$ cat src/rtl/dc_pkg.sv
// Shared DC-path types and helpers for the TX bias injector and the RX decoupler.
// Functions work on 32-bit containers with the active width passed in, so any SYMBOL_WIDTH up to 32 bits can use them.
package dc_pkg;

  typedef enum logic [1:0] {
    IDLE,
    RAMP_UP,
    RUN,
    RAMP_DOWN
  } dc_state_t;

  // 1.0 in the default Q2.14 sample format
  localparam logic signed [15:0] SYMBOL_ONE = 16'sh4000;

  function automatic logic signed [31:0] saturate(input logic signed [32:0] x, input int unsigned w);
    logic signed [32:0] hi;
    logic signed [32:0] lo;
    hi = (33'sd1 <<< (w - 1)) - 33'sd1;
    lo = -(33'sd1 <<< (w - 1));
    if (x > hi) return 32'(hi);
    if (x < lo) return 32'(lo);
    return 32'(x);
  endfunction

  function automatic logic [31:0] offset_binary(input logic [31:0] x, input int unsigned w);
    return x ^ (32'd1 << (w - 1));
  endfunction

endpackage

$ cat src/rtl/bias_slew.sv
// Slew-limited DC bias register: moves at most RAMP_STEP LSBs toward target per step.
// bias_next is the combinational post-step value; the register only updates when step is high.
module bias_slew #(
  parameter int W         = 16,
  parameter int RAMP_STEP = 1024
) (
  input  logic                clk,
  input  logic                rst,
  input  logic                step,
  input  logic signed [W-1:0] target,
  output logic signed [W-1:0] bias_next,
  output logic                reached
);

  localparam logic signed [W:0] STEP_MAX = (W+1)'(RAMP_STEP);

  logic signed [W-1:0] bias;
  logic signed [W:0]   diff;
  logic signed [W:0]   delta;

  // One extra bit keeps target - bias from wrapping across the rails.
  always_comb begin
    diff  = {target[W-1], target} - {bias[W-1], bias};
    delta = diff;
    if (diff > STEP_MAX)
      delta = STEP_MAX;
    else if (diff < -STEP_MAX)
      delta = -STEP_MAX;
    bias_next = W'({bias[W-1], bias} + delta);
    reached   = (bias_next == target);
  end

  always_ff @(posedge clk) begin
    if (rst)
      bias <= '0;
    else if (step)
      bias <= bias_next;
  end

endmodule

$ cat src/rtl/dc_bias_inject.sv
// TX DC bias injector / DAC formatter: slewed bias + gated AC, saturate, offset-binary, 2 enabled clocks to dac_code.
// Optional DC_INJECT_DITHER_EN adds LFSR dither below the DAC LSB before truncation (forced off in IDLE).
module dc_bias_inject
  import dc_pkg::*;
#(
  parameter int SYMBOL_WIDTH = 16,
  parameter int SYMBOL_FRAC  = 14,
  parameter int DAC_WIDTH    = 12,
  parameter int RAMP_STEP    = 1024
) (
  input  logic                           clk,
  input  logic                           rst,
  input  logic                           en,
  input  logic                           new_sample,
  input  logic signed [SYMBOL_WIDTH-1:0] sample,
  input  logic signed [SYMBOL_WIDTH-1:0] bias_target,
  input  logic                           tx_on,
  output logic [DAC_WIDTH-1:0]           dac_code,
  output logic                           dac_valid,
  output logic                           ramping
);

  localparam int SW = SYMBOL_WIDTH;
  localparam int DW = DAC_WIDTH;
  localparam logic [DW-1:0] MIDSCALE = {1'b1, {(DW-1){1'b0}}};

  if ((DW > SW) || (SYMBOL_FRAC >= SW)) begin : g_cfg_check
    $error("dc_bias_inject: need DAC_WIDTH <= SYMBOL_WIDTH and SYMBOL_FRAC < SYMBOL_WIDTH");
  end

  logic               accept;
  dc_state_t          state_q;
  dc_state_t          state_d;
  logic signed [SW-1:0] slew_target;
  logic signed [SW-1:0] bias_next;
  logic               reached;
  logic signed [SW-1:0] ac;
  logic signed [SW:0] sum_w;
  logic signed [SW-1:0] sat;
  logic signed [SW-1:0] sat_q;
  logic               stage1_vld;
  logic               out_vld;
  logic [SW-1:0]      ob;
  logic [SW-1:0]      ob_out;
  logic [DW-1:0]      code_next;

  assign accept = en & new_sample;

  // Slewing toward the target of the mode being entered lets the keying sample itself take the first step.
  assign slew_target = tx_on ? bias_target : '0;

  bias_slew #(
    .W         (SW),
    .RAMP_STEP (RAMP_STEP)
  ) u_bias_slew (
    .clk       (clk),
    .rst       (rst),
    .step      (accept),
    .target    (slew_target),
    .bias_next (bias_next),
    .reached   (reached)
  );

  always_comb begin
    state_d = state_q;
    case (state_q)
      IDLE:      if (tx_on) state_d = RAMP_UP;
      RAMP_UP:   if (!tx_on) state_d = RAMP_DOWN; else if (reached) state_d = RUN;
      RUN:       if (!tx_on) state_d = RAMP_DOWN;
      RAMP_DOWN: if (tx_on) state_d = RAMP_UP; else if (reached) state_d = IDLE;
      default:   state_d = IDLE;
    endcase
  end

  always_ff @(posedge clk) begin
    if (rst)
      state_q <= IDLE;
    else if (accept)
      state_q <= state_d;
  end

  assign ac    = ((state_q == RUN) && tx_on) ? sample : '0;
  assign sum_w = {ac[SW-1], ac} + {bias_next[SW-1], bias_next};
  assign sat   = SW'(saturate(33'(sum_w), SW));
  assign ob    = SW'(offset_binary(32'(sat_q), SW));

`ifdef DC_INJECT_DITHER_EN
  localparam int DITH_W = SW - DW;

  logic [15:0]       lfsr;
  logic              lfsr_fb;
  logic [DITH_W-1:0] dither;
  logic [SW:0]       ob_dith;

  assign lfsr_fb = lfsr[15] ^ lfsr[13] ^ lfsr[12] ^ lfsr[10];
  assign dither  = (state_q == IDLE) ? '0 : lfsr[DITH_W-1:0];
  assign ob_dith = {1'b0, ob} + {{(SW+1-DITH_W){1'b0}}, dither};
  assign ob_out  = ob_dith[SW] ? '1 : ob_dith[SW-1:0];

  always_ff @(posedge clk) begin
    if (rst)
      lfsr <= 16'hACE1;
    else if (accept)
      lfsr <= {lfsr[14:0], lfsr_fb};
  end
`else
  assign ob_out = ob;
`endif

  assign code_next = DW'(ob_out >> (SW - DW));

  always_ff @(posedge clk) begin
    if (rst) begin
      sat_q      <= '0;
      stage1_vld <= 1'b0;
      out_vld    <= 1'b0;
      dac_code   <= MIDSCALE;
    end else if (en) begin
      stage1_vld <= new_sample;
      if (new_sample)
        sat_q <= sat;
      out_vld <= stage1_vld;
      if (stage1_vld)
        dac_code <= code_next;
    end
  end

  // out_vld holds through a stall and is only shown on an enabled cycle, so each code is flagged exactly once.
  assign dac_valid = out_vld & en;
  assign ramping   = (state_q == RAMP_UP) || (state_q == RAMP_DOWN);

endmodule

$ cat config.mk
export PLATFORM = asap7
export DESIGN_NAME = dc_bias_inject
export DESIGN_NICKNAME = d
export VERILOG_FILES = /design/src/rtl/dc_pkg.sv /design/src/rtl/bias_slew.sv /design/src/rtl/dc_bias_inject.sv
export SDC_FILE = /design/constraint.sdc
export NUM_CORES = 1
export LEC_CHECK = 0
export ABC_AREA = 1
export ABC_CLOCK_PERIOD_IN_PS = 3950
export BUFFER_PORTS_ARGS = -buffer_cell BUFx2_ASAP7_75t_R
export CAP_MARGIN = 10
export CORE_ASPECT_RATIO = 0.5
export CORE_UTILIZATION = 50
export CORNER = TC
export CTS_BUF_LIST = BUFx16f_ASAP7_75t_R
export CTS_CLUSTER_DIAMETER = 15
export DETAILED_ROUTE_END_ITERATION = 10
export PLACE_DENSITY = 0.7
export SETUP_SLACK_MARGIN = 10.0
export SKIP_CTS_REPAIR_TIMING = 1
export SYNTH_ARGS = -nofsm -noshare
export SYNTH_HDL_FRONTEND = slang
export SYNTH_SLANG_ARGS = --single-unit
$ cat constraint.sdc
# times in ps, capacitances in fF
create_clock -name clk -period 3950 [get_ports clk]
set_input_delay 790 -clock clk [delete_from_list [all_inputs] [get_ports clk]]
set_output_delay 790 -clock clk [all_outputs]
set_load 1 [all_outputs]
---- Word-level counts from Yosys, hierarchy flattened ----
Index checks and enable logic that the tools add are counted.
storage, ports and cells
  RAM bits ................................ 0
  memories kept ........................... 0
  output and inout bits ................... 14
  register bits after elaboration ......... 48
  input bits .............................. 37
  bits in read-only memories .............. 0
  bits in latches ......................... 0
  word-level logic and storage cells ...... 48
cells by class
  add/sub/neg operators ................... 3
  equal/unequal tests ..................... 8
  bitwise operators ....................... 3
  muxes and demuxes ....................... 18
  order comparisons ....................... 4
  reduce and logical (&&, ||, !) cells .... 6
  $mul .................................... 0
  shift-type cells ........................ 0
  divide/modulo/power cells ............... 0
operator list
  kind                                                             count
  two-way mux 16 bit                                               8
  adder 16 x 16 -> 17 bit                                          1
  greater-than comparator 17 x 12 -> 1 bit, second input constant  1
  greater-than comparator 17 x 16 -> 1 bit, second input constant  1
  < comparator 17 x 11 -> 1 bit, second input constant             1
  < comparator 17 x 16 -> 1 bit, second input constant             1
  subtractor 16 x 16 -> 17 bit                                     1
  adder 16 bit                                                     1
  equality test 16 bit                                             1
  two-way mux 2 bit                                                6
  one-hot mux 2 bit (4 select lines)                               1
  inequality test 3 bit, second input constant                     2
  AND reduction 5 bit                                              1
  equality test 2 bit, second input constant                       2
  inequality test 2 bit, second input constant                     2
  AND reduction 2 bit                                              2
  two-way mux 1 bit                                                3
  AND 1 bit                                                        2
  equality test 2 x 1 -> 1 bit, second input constant              1
  logical NOT 2 bit                                                1
  logical AND 1 bit                                                1
  logical OR 1 bit                                                 1
  NOT 1 bit                                                        1

---- Depth between registers and ports, before layout ----
Gate-level depths: netlist (run 1).
  depth in word-level cells ............... 12
  mapped depth ............................ 43

---- Cells and area by module ----
From an unflattened synthesis (run 1), not the netlist that was laid out.
unflattened totals
  cell total of the unflattened synthesis .. 1003
  area, all modules ....................... 109.656 um2
modules (own cells, without submodules)
  module          cells an instance  seq. area each (um2)  area each (um2)  instances
  bias_slew       695                4.666                 74.460           1
  dc_bias_inject  308                8.165                 35.196           1

---- Worst setup path before layout (run 1) ----
OpenSTA, ideal clock, no wires.
  path kind ............................... input to register
  start point ............................. input port tx_on
  end point ............................... register sat_q[5]
  required time ........................... 3929.4 ps
  path buffers ............................ 3
  stages on the path ...................... 42
  setup time .............................. 20.6 ps
  path slack .............................. 2056.1 ps
  arrival ................................. 1873.3 ps
  path through ............................ BUFx6f -> BUFx12f -> AOI21x1 -> INVx1 -> NAND2x1 -> NOR2x1 -> NAND2x1 -> OAI21x1 -> AOI21x1 -> NOR2x1 -> NAND2x1 -> AO32x1 -> FAx1 -> INVx1 -> NOR2x1 -> OAI21x1 -> NOR2x1 -> NAND3x2 -> [6 not listed] -> NAND3x1 -> OAI21x1 -> NAND2x1 -> AOI21x1 -> OAI21x1 -> NAND2x1 -> NOR2x1 -> NAND3x1 -> AOI21x1 -> AND2x2 -> OAI21x1 -> AO21x1 -> FAx1 -> NOR2x1 -> INVx2 -> OAI21x1 -> AO21x1 -> AOI221x1
between the ends
  longest elaborated chain between the ends .. 12
  elaborated cells between the ends (all ways) .. 18
ends and longest elaborated chain
  what                             line                   text
  start: declaration               dc_bias_inject.sv:17   input logic tx_on,
  two-way mux 16 bit               dc_bias_inject.sv:50   assign slew_target = tx_on ? bias_target : '0;
  subtractor 16 x 16 -> 17 bit     bias_slew.sv:23        diff = {target[W-1], target} - {bias[W-1], bias};
  < comparator 17 x 11 -> 1 bit    bias_slew.sv:27        else if (diff < -STEP_MAX)
  two-way mux 16 bit               bias_slew.sv:27
  two-way mux 16 bit               bias_slew.sv:25        if (diff > STEP_MAX)
  adder 16 bit                     bias_slew.sv:29        bias_next = W'({bias[W-1], bias} + delta);
  adder 16 x 16 -> 17 bit (*)      dc_bias_inject.sv:83   assign sum_w = {ac[SW-1], ac} + {bias_next[SW-1], bias_next};
  < comparator 17 x 16 -> 1 bit    dc_pkg.sv:21           if (x < lo) return 32'(lo);
  two-way mux 1 bit (2 in series)  dc_pkg.sv:21
  two-way mux 16 bit               dc_pkg.sv:22           return 32'(x);
  two-way mux 16 bit (*)           dc_pkg.sv:21
  end signal: assignment           dc_bias_inject.sv:121  sat_q <= sat;
  end: declaration                 dc_bias_inject.sv:40   logic signed [SW-1:0] sat_q;
Every way passes the cells marked *; elsewhere a longest branch is shown, timed or not. The select of a mux whose other input is x is not followed.
A chain may end at the register's enable or synchronous reset.

---- Worst setup path after layout (run 1) ----
  start point ............................. input port tx_on
  end point ............................... register sat_q[8]
Same word-level chain as after synthesis.

==> results of run 1 <==
==> sequential cells by signal (all words and copies together) (netlist names) <==
name	flops
u_bias_slew.bias	16
out_vld	1
dac_code	12
state_q	2
sat_q	12
stage1_vld	1
==> logic make-up after synthesis <==
| kind of cell | count (synthesis) | share of synthesized area, % |
|---|---|---|
| xor gates and xnor gates | 33 | 5.63 |
| and+or+nand+nor | 310 | 34.4 |
| DFF | 44 | 13.6 |
| buffers and inverters | 166 | 9.88 |
| adders and majority gates | 6 | 1.14 |
| AOI/OAI and AO/OA | 292 | 35.3 |
==> critical path, delay by kind of cell <==
family,cells,cell delay (ps)
and+or+nand+nor,15,385
buffers and inverters,6,293
adders and majority gates,3,272
AOI/OAI and AO/OA,16,416
==> how the worst max path moves through the flow <==
stage,to,slack [ps]
after global routing,sat_q[7],1714
after detailed placement,sat_q[9],1759
after floorplan,sat_q[5],2056
after CTS,sat_q[5],1796
after global placement,sat_q[9],1792
final,sat_q[8],1795
==> cell type report <==
class	count	area share, %
inverters	140	6.41
clock inverters	1	0.0589
clock buffers	6	1.94
well taps	70	2.06
repair buffers	50	3.68
multi-input cells	641	72.9
flip-flops and latches	44	13.0
==> stage by stage <==
stage | hold slack [ps] | total power, uW | cell area (um2) | util, %
after detailed placement | 53.0 | 51.7 | 97.0 | 52.9
after floorplan | 50.4 | 48.3 | 94.3 | -
after CTS | 53.1 | 67.4 | 99.0 | 54.0
after global placement | 52.6 | 51.3 | 97.0 | 52.9
final | 52.6 | 67.2 | 99.0 | 54.0
after global routing | 55.3 | 69.7 | 99.0 | 54.0
==> power by group through the flow <==
stage / registers [uW] / logic, uW / clock network (uW)
2_1_floorplan: 15.6 / 32.7 / 0
3_3_place_gp: 16.1 / 35.3 / 0
3_5_place_dp: 16.1 / 35.6 / 0
4_1_cts: 15.8 / 35.7 / 16.0
5_1_grt: 15.8 / 37.5 / 16.4
6_report: 15.8 / 35.5 / 15.9
==> synthesized netlist by cell type (2+ instances only) <==
cell      number
NOR2x2         9
OA211x2        8
FAx1           4
OAI21x1       83
NAND2x2       17
NAND3x1       38
NAND2x1       95
BUFx8          3
NAND3x2        2
AOI211x1       6
OA21x2        18
DFFHQNx1      44
BUFx2         14
AOI221x1       5
AO21x1        47
BUFx3          2
BUFx6f         5
AND2x2        36
OR3x1          5
MAJx2          2
INVx1        125
XOR2x2        30
NOR3x1         8
XNOR2x2        2
INVx2         15
AOI21x1      121
BUFx12f        2
NOR2x1        87
AND3x1        10
==> per-layer routing <==
layer,track usage (%),up-vias,share of wire [%]
M1,-,2824,-
M2,23.4,3702,45
M3,17.6,291,46
M4,1.35,41,7.3
M5,1.42,0,2.1
M6,0,0,0
M7,0,-,0
==> qor.csv, run 1 <==
stage;metric;value;unit
route;drtAntennaViolNets;0;
sta;worstMarginPinSlew;249;ps
critical_path;r2r_cells;39;
global_route;grt_pass1_wl;3020;um
pwr;p_sw;29.4;uW
floorplanning;die_w;21.4;um
run;drv_cap;0;
sta;fmax;464;MHz
clock_network;cts_made_buffers;5;
final_layout;final_common_cell;INVx1;
sta;fin_setup_tns;0;ps
global_route;grt_max_degree;42;
final_layout;final_nets;923;
floorplanning;row_count;35;
critical_path;r2r-end;sat_q[8];
pwr;power_density;679;nW/um2
pwr;netSwitchingFraction;43.7;%
route;vias_per_cell;7.20;
clock_network;cts_sinks;44;
route;num_vias;6858;
logic_synthesis;synthDistinctLibCells;37;
sta;skew;2.90;ps
pwr;comb_power_share;52.9;%
logic_synthesis;syn-num-nets;892;
critical_path;r2r_start;u_bias_slew.bias[2];
logic_synthesis;syn-instance-count;851;
logic_synthesis;ys_ff_latch;44;
critical_path;crit_slowest_cell;FAx1;
global_route;grt_pass1_vias;6468;
pwr;p_int;37.8;uW
route;drt_first_iter_violations;72;
outcome;outcome;complete, no violations;
critical_path;end_kind;register;
sta;period_share;54.5;%
floorplanning;ios;51;
sta;finalMaxSlewViolations;0;
logic_synthesis;ys_warn_count;1;
logic_synthesis;netlist_area;94.3;um2
sta;setup_ws;1795;ps
clock_network;clk_pin_slew_worst_paths;12;ps
sta;min_period;2155;ps
critical_path;arrival;2174;ps
final_layout;fin_cells;952;
critical_path;critical_path_class;input pin to register;
clock_network;insertion_delay;41;ps
critical_path;critPathMostFrequentCell;OAI21x1;
logic_synthesis;synth_top_cell_by_area;AOI21x1;
placed_design;placed_cells;945;
logic_synthesis;ys_seq_area_share;13.6;%
sta;rsz0062_at_grt;no;
critical_path;cp-start-kind;input pin;
route;route.detailed.drc;0;
logic_synthesis;synth.area.top_cells;AOI21x1 15%, DFFHQNx1 14%, OAI21x1 10%, NAND2x1 8.8%, NOR2x1 8.1%;
route;wl_m2;807;um
worst_hold_path;worstHoldPathType;register to register;
worst_hold_path;min-delay-start;sat_q[15];
route;wl;1800;um
pwr;seqPwrFrac;23.5;%
final_layout;drive_gt1_share;22.7;%
logic_synthesis;synth_top_cell_area_share;15.0;%
route;wl_per_cell;1.89;um
clock_network;cts_tree;done;
sta;timing_hold_violations_final;0;
critical_path;crit_required;3969;ps
final_layout;antenna-diode-count;0;
global_route;overflow;0;
critical_path;cpPeakStageDelay;166;ps
placed_design;port_buffers;50;
placed_design;dp_slack;1759;ps
route;dr.pass1.iters;3;
clock_network;cts_root_buf;BUFx16f;
placed_design;dp_hpwl;1570;um
critical_path;cp-startpoint;tx_on;
floorplanning;chipHeight;11.7;um
clock_network;htreeDepth;2;
worst_hold_path;whs_endpoint;sat_q[15];
pwr;static-leakage-power;0.0806;uW
final_layout;fill_cells;1027;
floorplanning;dieArea;251;um2
worst_hold_path;holdPathStages;1;
pwr;ir_drop;293;uV
global_route;gr-usage-all-layers;9.07;%
clock_network;clockBufferDepth;2;
sta;slew-limit-headroom;22.1;%
floorplanning;initial_core_util;51.5;%
final_layout;multi_input_area;72.1;um2
placed_design;gp_congestion;0.591;
final_layout;syn_to_final_growth;4.98;%
sta;setup_viol;0;
final_layout;seqCellArea;12.8;um2
final_layout;final_cell_mix;125 x INVx1, 121 x AOI21x1, 95 x NAND2x1;
logic_synthesis;async_flop_share;0;%
route;wl_m4;132;um
logic_synthesis;synthFlopType;DFFHQNx1;
logic_synthesis;avgSynthCellArea;0.111;um2
pwr;power.share.clock;23.6;%
critical_path;critPathMaxFanout;41;
route;route.m3.wl;822;um
critical_path;rrSetupSlack;2602;ps
floorplanning;core;183;um2
(Power assumes the default switching activity.)
==> run 2, diff against run 1 <==
ABC_CLOCK_PERIOD_IN_PS = 1840   (was 3950)
PLACE_DENSITY = 0.73   (was 0.7)
clock period = 1840 ps   (was 3950 ps; I/O delays follow)
==> run 2 against run 1 <==
Against the previous run: cell count grew 0.21%; combinational power up 110%; sequential power grew 110%; cell area is essentially flat; via count fell by 1.0%; critical path depth stayed put; die area stayed put; clock power rose by 100%; count of clock-buffer cells in the layout fell by 1; worst hold slack better by 0.060 ps; flip-flop and latch count is the same; critical path type unchanged; critical endpoint is now sat_q[7]; highest routed layer unchanged.
==> qor.csv, run 2 (same netlist as run 1, synthesis figures left out) <==
stage;metric;value;unit;change
floorplanning;chipHeight;11.7;um;unchanged
critical_path;cp-start-kind;input pin;;
sta;fin_setup_tns;0;ps;unchanged
route;vias_per_cell;7.12;;-1.2%
critical_path;arrival;1662;ps;-511 ps
final_layout;final_cell_mix;125 x INVx1, 121 x AOI21x1, 95 x NAND2x1;;
run;drv_cap;0;;unchanged
clock_network;clockBufferDepth;2;;unchanged
sta;rsz0062_at_grt;no;;
worst_hold_path;worstHoldPathType;register to register;;
critical_path;r2r-end;sat_q[7];;
floorplanning;row_count;35;;unchanged
sta;setup_ws;197;ps;-1598 ps
critical_path;critPathMostFrequentCell;OAI21x1;;
placed_design;dpl_cell_area;97.1;um2;about the same
route;routed.top_layer;M5;;
critical_path;crit_required;1860;ps;-2109 ps
route;wl;1790;um;-0.44%
global_route;grt_max_degree;42;;unchanged
sta;fmax;609;MHz;
pwr;netSwitchingFraction;45.0;%;+1.4 points
sta;setup_viol;0;;unchanged
clock_network;cts_tree;done;;
global_route;overflow;0;;unchanged
route;dr.pass1.iters;3;;unchanged
final_layout;largest-register;u_bias_slew.bias;;
sta;min_period;1643;ps;
final_layout;syn_to_final_growth;4.92;%;about the same
critical_path;rrSetupSlack;561;ps;-2041 ps
route;num_vias;6789;;-1.0%
pwr;p_sw;63.9;uW;+120%
pwr;seqPwrFrac;23.8;%;+0.3 points
final_layout;drive_gt1_share;22.9;%;+0.17 points
route;wl_m2;815;um;+0.99%
final_layout;antenna-diode-count;0;;unchanged
sta;skew;3.23;ps;+0.328 ps
sta;period_share;89.3;%;
sta;slew-limit-headroom;23.2;%;+1.1 points
pwr;static-leakage-power;0.0804;uW;-0.25%
sta;timing_hold_violations_final;0;;unchanged
sta;finalMaxSlewViolations;0;;unchanged
floorplanning;initial_core_util;51.5;%;unchanged
final_layout;reg_top3;u_bias_slew.bias: 16 flops, dac_code: 12 flops, sat_q: 12 flops;;
critical_path;cp_num_buf_inv;6;;unchanged
final_layout;fin_cells;954;;+0.21%
critical_path;cpLargestDelayFamily;compound AO/OA/AOI/OAI gates;;
clock_network;cts_root_buf;BUFx16f;;
pwr;ir_drop;733;uV;+150%
pwr;p_int;78.0;uW;+110%
critical_path;r2r_cells;39;;unchanged
route;wl_m4;125;um;-5.3%
critical_path;crit_slowest_cell;BUFx2;;
placed_design;dp_hpwl;1540;um;-1.4%
floorplanning;core;183;um2;unchanged
clock_network;cts_made_buffers;5;;unchanged
critical_path;critPathMaxFanout;41;;unchanged
critical_path;endpoint;sat_q[7];;
pwr;comb_power_share;53.7;%;+0.8 points
global_route;gr-usage-all-layers;8.94;%;-0.13 points
worst_hold_path;min-delay-start;dac_code[2];;
floorplanning;ios;51;;unchanged
critical_path;end_kind;register;;
critical_path;cpPeakStageDelay;105;ps;-61 ps
final_layout;final_util;54.0;%;about the same
clock_network;insertion_delay;42;ps;about the same
critical_path;worstSetupPathDepth;40;;unchanged
critical_path;cp-startpoint;tx_on;;
placed_design;dp_slack;157;ps;-1602 ps
clock_network;cts_sinks;44;;unchanged
final_layout;final_common_cell;INVx1;;
critical_path;critical_path_class;input pin to register;;
route;route.detailed.drc;0;;unchanged
route;drtAntennaViolNets;0;;unchanged
outcome;outcome;complete, no violations;;
route;route.m3.wl;820;um;-0.24%
route;drt_first_iter_violations;74;;+2.8%
sta;worstMarginPinSlew;246;ps;-3.47 ps
global_route;grt_pass1_wl;2970;um;-1.6%
critical_path;r2r_start;u_bias_slew.bias[5];;
placed_design;port_buffers;50;;unchanged
placed_design;placed_cells;946;;+0.11%
placed_design;gp_congestion;0.593;;+0.39%
pwr;power.share.clock;22.5;%;-1.1 points
clock_network;clk_pin_slew_worst_paths;12;ps;about the same
pwr;power_density;1440;nW/um2;+110%
final_layout;largest_reg_flops;16;;unchanged
route;wl_per_cell;1.88;um;-0.65%
floorplanning;die_w;21.4;um;unchanged
final_layout;final_cell_area;98.9;um2;about the same
floorplanning;dieArea;251;um2;unchanged
global_route;grt_pass1_vias;6303;;-2.6%
clock_network;htreeDepth;2;;unchanged
final_layout;final_nets;924;;+0.11%
run 2: changes by cell type in the layout (fill, tap and decap cells not counted), sizes merged:
| cell | previous run | this run |
|---|---|---|
| INV | 141 | 143 |
run 2: worst reg2reg max path, delay by kind of cell (launching register included):
family	cells	stage delay, ps
AOI/OAI and AO/OA	16	412
adders and majority gates	3	192
buffers and inverters	5	182
DFF	1	74
and+or+nand+nor	15	399
run 2: metrics by stage:
| step | hold slack, ps | power (uW) |
|---|---|---|
| 2_1_floorplan | 50.4 | 104 |
| 3_3_place_gp | 52.8 | 110 |
| 3_5_place_dp | 53.4 | 111 |
| 4_1_cts | 53.5 | 142 |
| 5_1_grt | 55.0 | 147 |
| 6_report | 52.7 | 142 |
run 2: final cells by class:
cell class,count,area (um2)
fill,1015,84.3
clock buffer,5,1.60
tap,70,2.04
multi-input combinational,641,72.1
sequential,44,12.8
timing repair buffer,51,3.73
clock inverter,3,0.233
inverter,140,6.34
run 2: worst min path at each step:
stage                             end  slack (ps)  cells past startpoint
final                     dac_code[2]          53                      1
after global routing      dac_code[4]          55                      1
after CTS                 dac_code[6]          54                      1
after detailed placement  dac_code[6]          53                      1
after global placement      sat_q[15]          53                      1
after floorplan             sat_q[15]          50                      1
run 2: power groups by stage:
stage	registers (uW)	clock network, uW	logic [uW]
final	33.8	31.9	76.2
after global routing	34.0	32.9	80.1
after CTS	33.8	32.1	76.5
after detailed placement	34.5	0	76.4
after global placement	34.5	0	75.7
after floorplan	33.5	0	70.2
run 2: metal layers:
metal	vias to the layer above	GRT usage (%)
M3	268	17.1
M6	0	0
M5	0	1.24
M2	3658	23.4
M7	-	0
M1	2826	-
M4	37	1.32
==> run 3, diff against run 2 <==
--- a/config.mk
+++ b/config.mk
@@ -17,2 +17,3 @@
 export DETAILED_ROUTE_END_ITERATION = 10
+export HOLD_SLACK_MARGIN = 2.0
 export PLACE_DENSITY = 0.73
==> constraint.sdc (replaced) <==
# times in ps, capacitances in fF
create_clock -name clk -period 1840 [get_ports clk]
set_input_delay 184 -clock clk [delete_from_list [all_inputs] [get_ports clk]]
set_output_delay 184 -clock clk [all_outputs]
set_load 1 [all_outputs]
==> run 3 against run 2 <==
Against the previous run: flip-flop and latch count stayed put; maximum frequency up 6.4%; sequential share of layout area about the same; clock power increased by 7.5%; worst hold slack improved by 0.062 ps; cell count is 0.21% lower; core utilization is essentially flat; non-clock buffer count decreased by 1; wire length up 0.34%; largest power group unchanged.
==> qor.csv, run 3 (same netlist as run 1, synthesis figures left out) <==
stage;metric;value;unit;change
clock_network;cts_made_buffers;5;;unchanged
global_route;grt_pass1_wl;3010;um;+1.4%
sta;fin_setup_tns;0;ps;unchanged
pwr;comb_power_share;52.8;%;-0.9 points
sta;hold_ws;52.7;ps;+0.0622 ps
route;route.m3.wl;823;um;+0.37%
pwr;static-leakage-power;0.0806;uW;+0.25%
global_route;gr-usage-all-layers;9.06;%;+0.12 points
critical_path;cpLargestDelayFamily;compound AO/OA/AOI/OAI gates;;
final_layout;syn_to_final_growth;4.98;%;about the same
floorplanning;dieArea;251;um2;unchanged
final_layout;drive_gt1_share;22.7;%;-0.17 points
worst_hold_path;min-delay-start;dac_code[9];;
critical_path;end_kind;register;;
floorplanning;ios;51;;unchanged
critical_path;critPathMaxFanout;41;;unchanged
final_layout;largest-register;u_bias_slew.bias;;
floorplanning;die_w;21.4;um;unchanged
final_layout;final_nets;923;;-0.11%
route;drt_first_iter_violations;98;;+32%
final_layout;fill_cells;1031;;+1.6%
critical_path;cpPeakStageDelay;167;ps;+62 ps
outcome;outcome;complete, no violations;;
pwr;p_int;81.1;uW;+4.0%
pwr;netSwitchingFraction;43.8;%;-1.3 points
sta;skew;3.13;ps;-0.100 ps
final_layout;largest_reg_flops;16;;unchanged
placed_design;gp_congestion;0.601;;+1.4%
floorplanning;chipHeight;11.7;um;unchanged
critical_path;critPathMostFrequentCell;OAI21x1;;
floorplanning;core;183;um2;unchanged
sta;finalMaxSlewViolations;0;;unchanged
sta;worstMarginPinSlew;240;ps;-6.19 ps
clock_network;clk_pin_slew_worst_paths;11;ps;about the same
clock_network;cts_tree;done;;
global_route;grt_max_degree;42;;unchanged
route;wl_m4;140;um;+12%
pwr;p_sw;63.1;uW;-1.3%
sta;min_period;1543;ps;-99.4 ps
pwr;ir_drop;611;uV;-17%
pwr;seqPwrFrac;23.4;%;-0.4 points
global_route;grt_pass1_vias;6352;;+0.78%
global_route;overflow;0;;unchanged
route;wl_m2;797;um;-2.2%
critical_path;cp-start-kind;input pin;;
critical_path;r2r_start;u_bias_slew.bias[2];;
route;num_vias;6752;;-0.54%
clock_network;cts_root_buf;BUFx16f;;
final_layout;reg_top3;u_bias_slew.bias: 16 flops, dac_code: 12 flops, sat_q: 12 flops;;
run;drv_cap;0;;unchanged
clock_network;cts_sinks;44;;unchanged
route;route.detailed.drc;0;;unchanged
clock_network;insertion_delay;41;ps;about the same
critical_path;arrival;1562;ps;-100 ps
critical_path;cp-startpoint;tx_on;;
worst_hold_path;worstHoldPathType;register to register;;
placed_design;port_buffers;50;;unchanged
critical_path;critical_path_class;input pin to register;;
sta;setup_viol;0;;unchanged
final_layout;final_common_cell;INVx1;;
route;wl;1800;um;+0.34%
pwr;power_density;1460;nW/um2;+1.5%
pwr;power.share.clock;23.8;%;+1.3 points
floorplanning;row_count;35;;unchanged
clock_network;htreeDepth;2;;unchanged
route;vias_per_cell;7.09;;-0.34%
critical_path;cp_num_buf_inv;6;;unchanged
route;wl_per_cell;1.89;um;+0.55%
floorplanning;initial_core_util;51.5;%;unchanged
critical_path;crit_required;1859;ps;about the same
final_layout;antenna-diode-count;0;;unchanged
final_layout;final_cell_mix;125 x INVx1, 121 x AOI21x1, 95 x NAND2x1;;
sta;timing_hold_violations_final;0;;unchanged
placed_design;dp_hpwl;1550;um;+0.54%
route;dr.pass1.iters;4;;+1
sta;period_share;83.9;%;-5.4 points
critical_path;crit_slowest_cell;FAx1;;
sta;slew-limit-headroom;25.1;%;+1.9 points
sta;fmax;648;MHz;+6.4%
sta;rsz0062_at_grt;no;;
route;drtAntennaViolNets;0;;unchanged
clock_network;clockBufferDepth;2;;unchanged
[run 3: changes by cell type in the layout (fill, tap and decap cells not counted), sizes merged]
cell  change
INV       -2
[run 3: layout make-up]
type	count	area [um2]	area share, %
Clock inverter	1	0.0583	0.0589
Timing Repair Buffer	50	3.65	3.68
Sequential cell	44	12.8	13.0
Inverter	140	6.34	6.41
Multi-Input combinational cell	641	72.1	72.9
Tap cell	70	2.04	2.06
Clock buffer	6	1.92	1.94
[run 3: final timing paths]
check	end	slack, ps	cells past startpoint
min	dac_code[9]	53	1
min reg2reg	dac_code[9]	53	1
max	sat_q[5]	297	40
max reg2reg	sat_q[5]	496	39
[run 3: layer usage]
layer | vias to the layer above | share of wire (%) | global-route usage [%]
M7 | - | 0 | 0
M6 | 0 | 0 | 0
M5 | 2 | 1.9 | 1.37
M4 | 40 | 7.8 | 2.14
M3 | 258 | 46 | 17.3
M2 | 3630 | 44 | 23.0
M1 | 2822 | - | -
[run 3: per-stage QoR]
step	worst slack [ps]	area, um2	util (%)	total power, uW	std cells
5_1_grt	219	99.0	54.0	150	952
3_3_place_gp	288	97.0	52.9	110	945
2_1_floorplan	552	94.3	-	104	851
4_1_cts	295	99.0	54.0	145	952
3_5_place_dp	258	97.0	52.9	111	945
6_report	297	99.0	54.0	144	952
[run 3: worst reg2reg max path, delay by kind of cell, from the launching register on]
family          cells  stage delay, ps
simple gates       15             397
fa+ha+maj           3             271
compound gates     15             366
buf+inv             6             203
flops               1              85
[run 3: power by group through the flow]
stage | Sequential, uW | Combinational (uW) | Clock, uW
floorplan | 33.5 | 70.2 | 0
global placement | 34.5 | 75.5 | 0
detailed placement | 34.5 | 76.3 | 0
CTS | 33.8 | 76.4 | 34.5
global route | 34.0 | 80.3 | 35.6
finish | 33.8 | 76.1 | 34.3
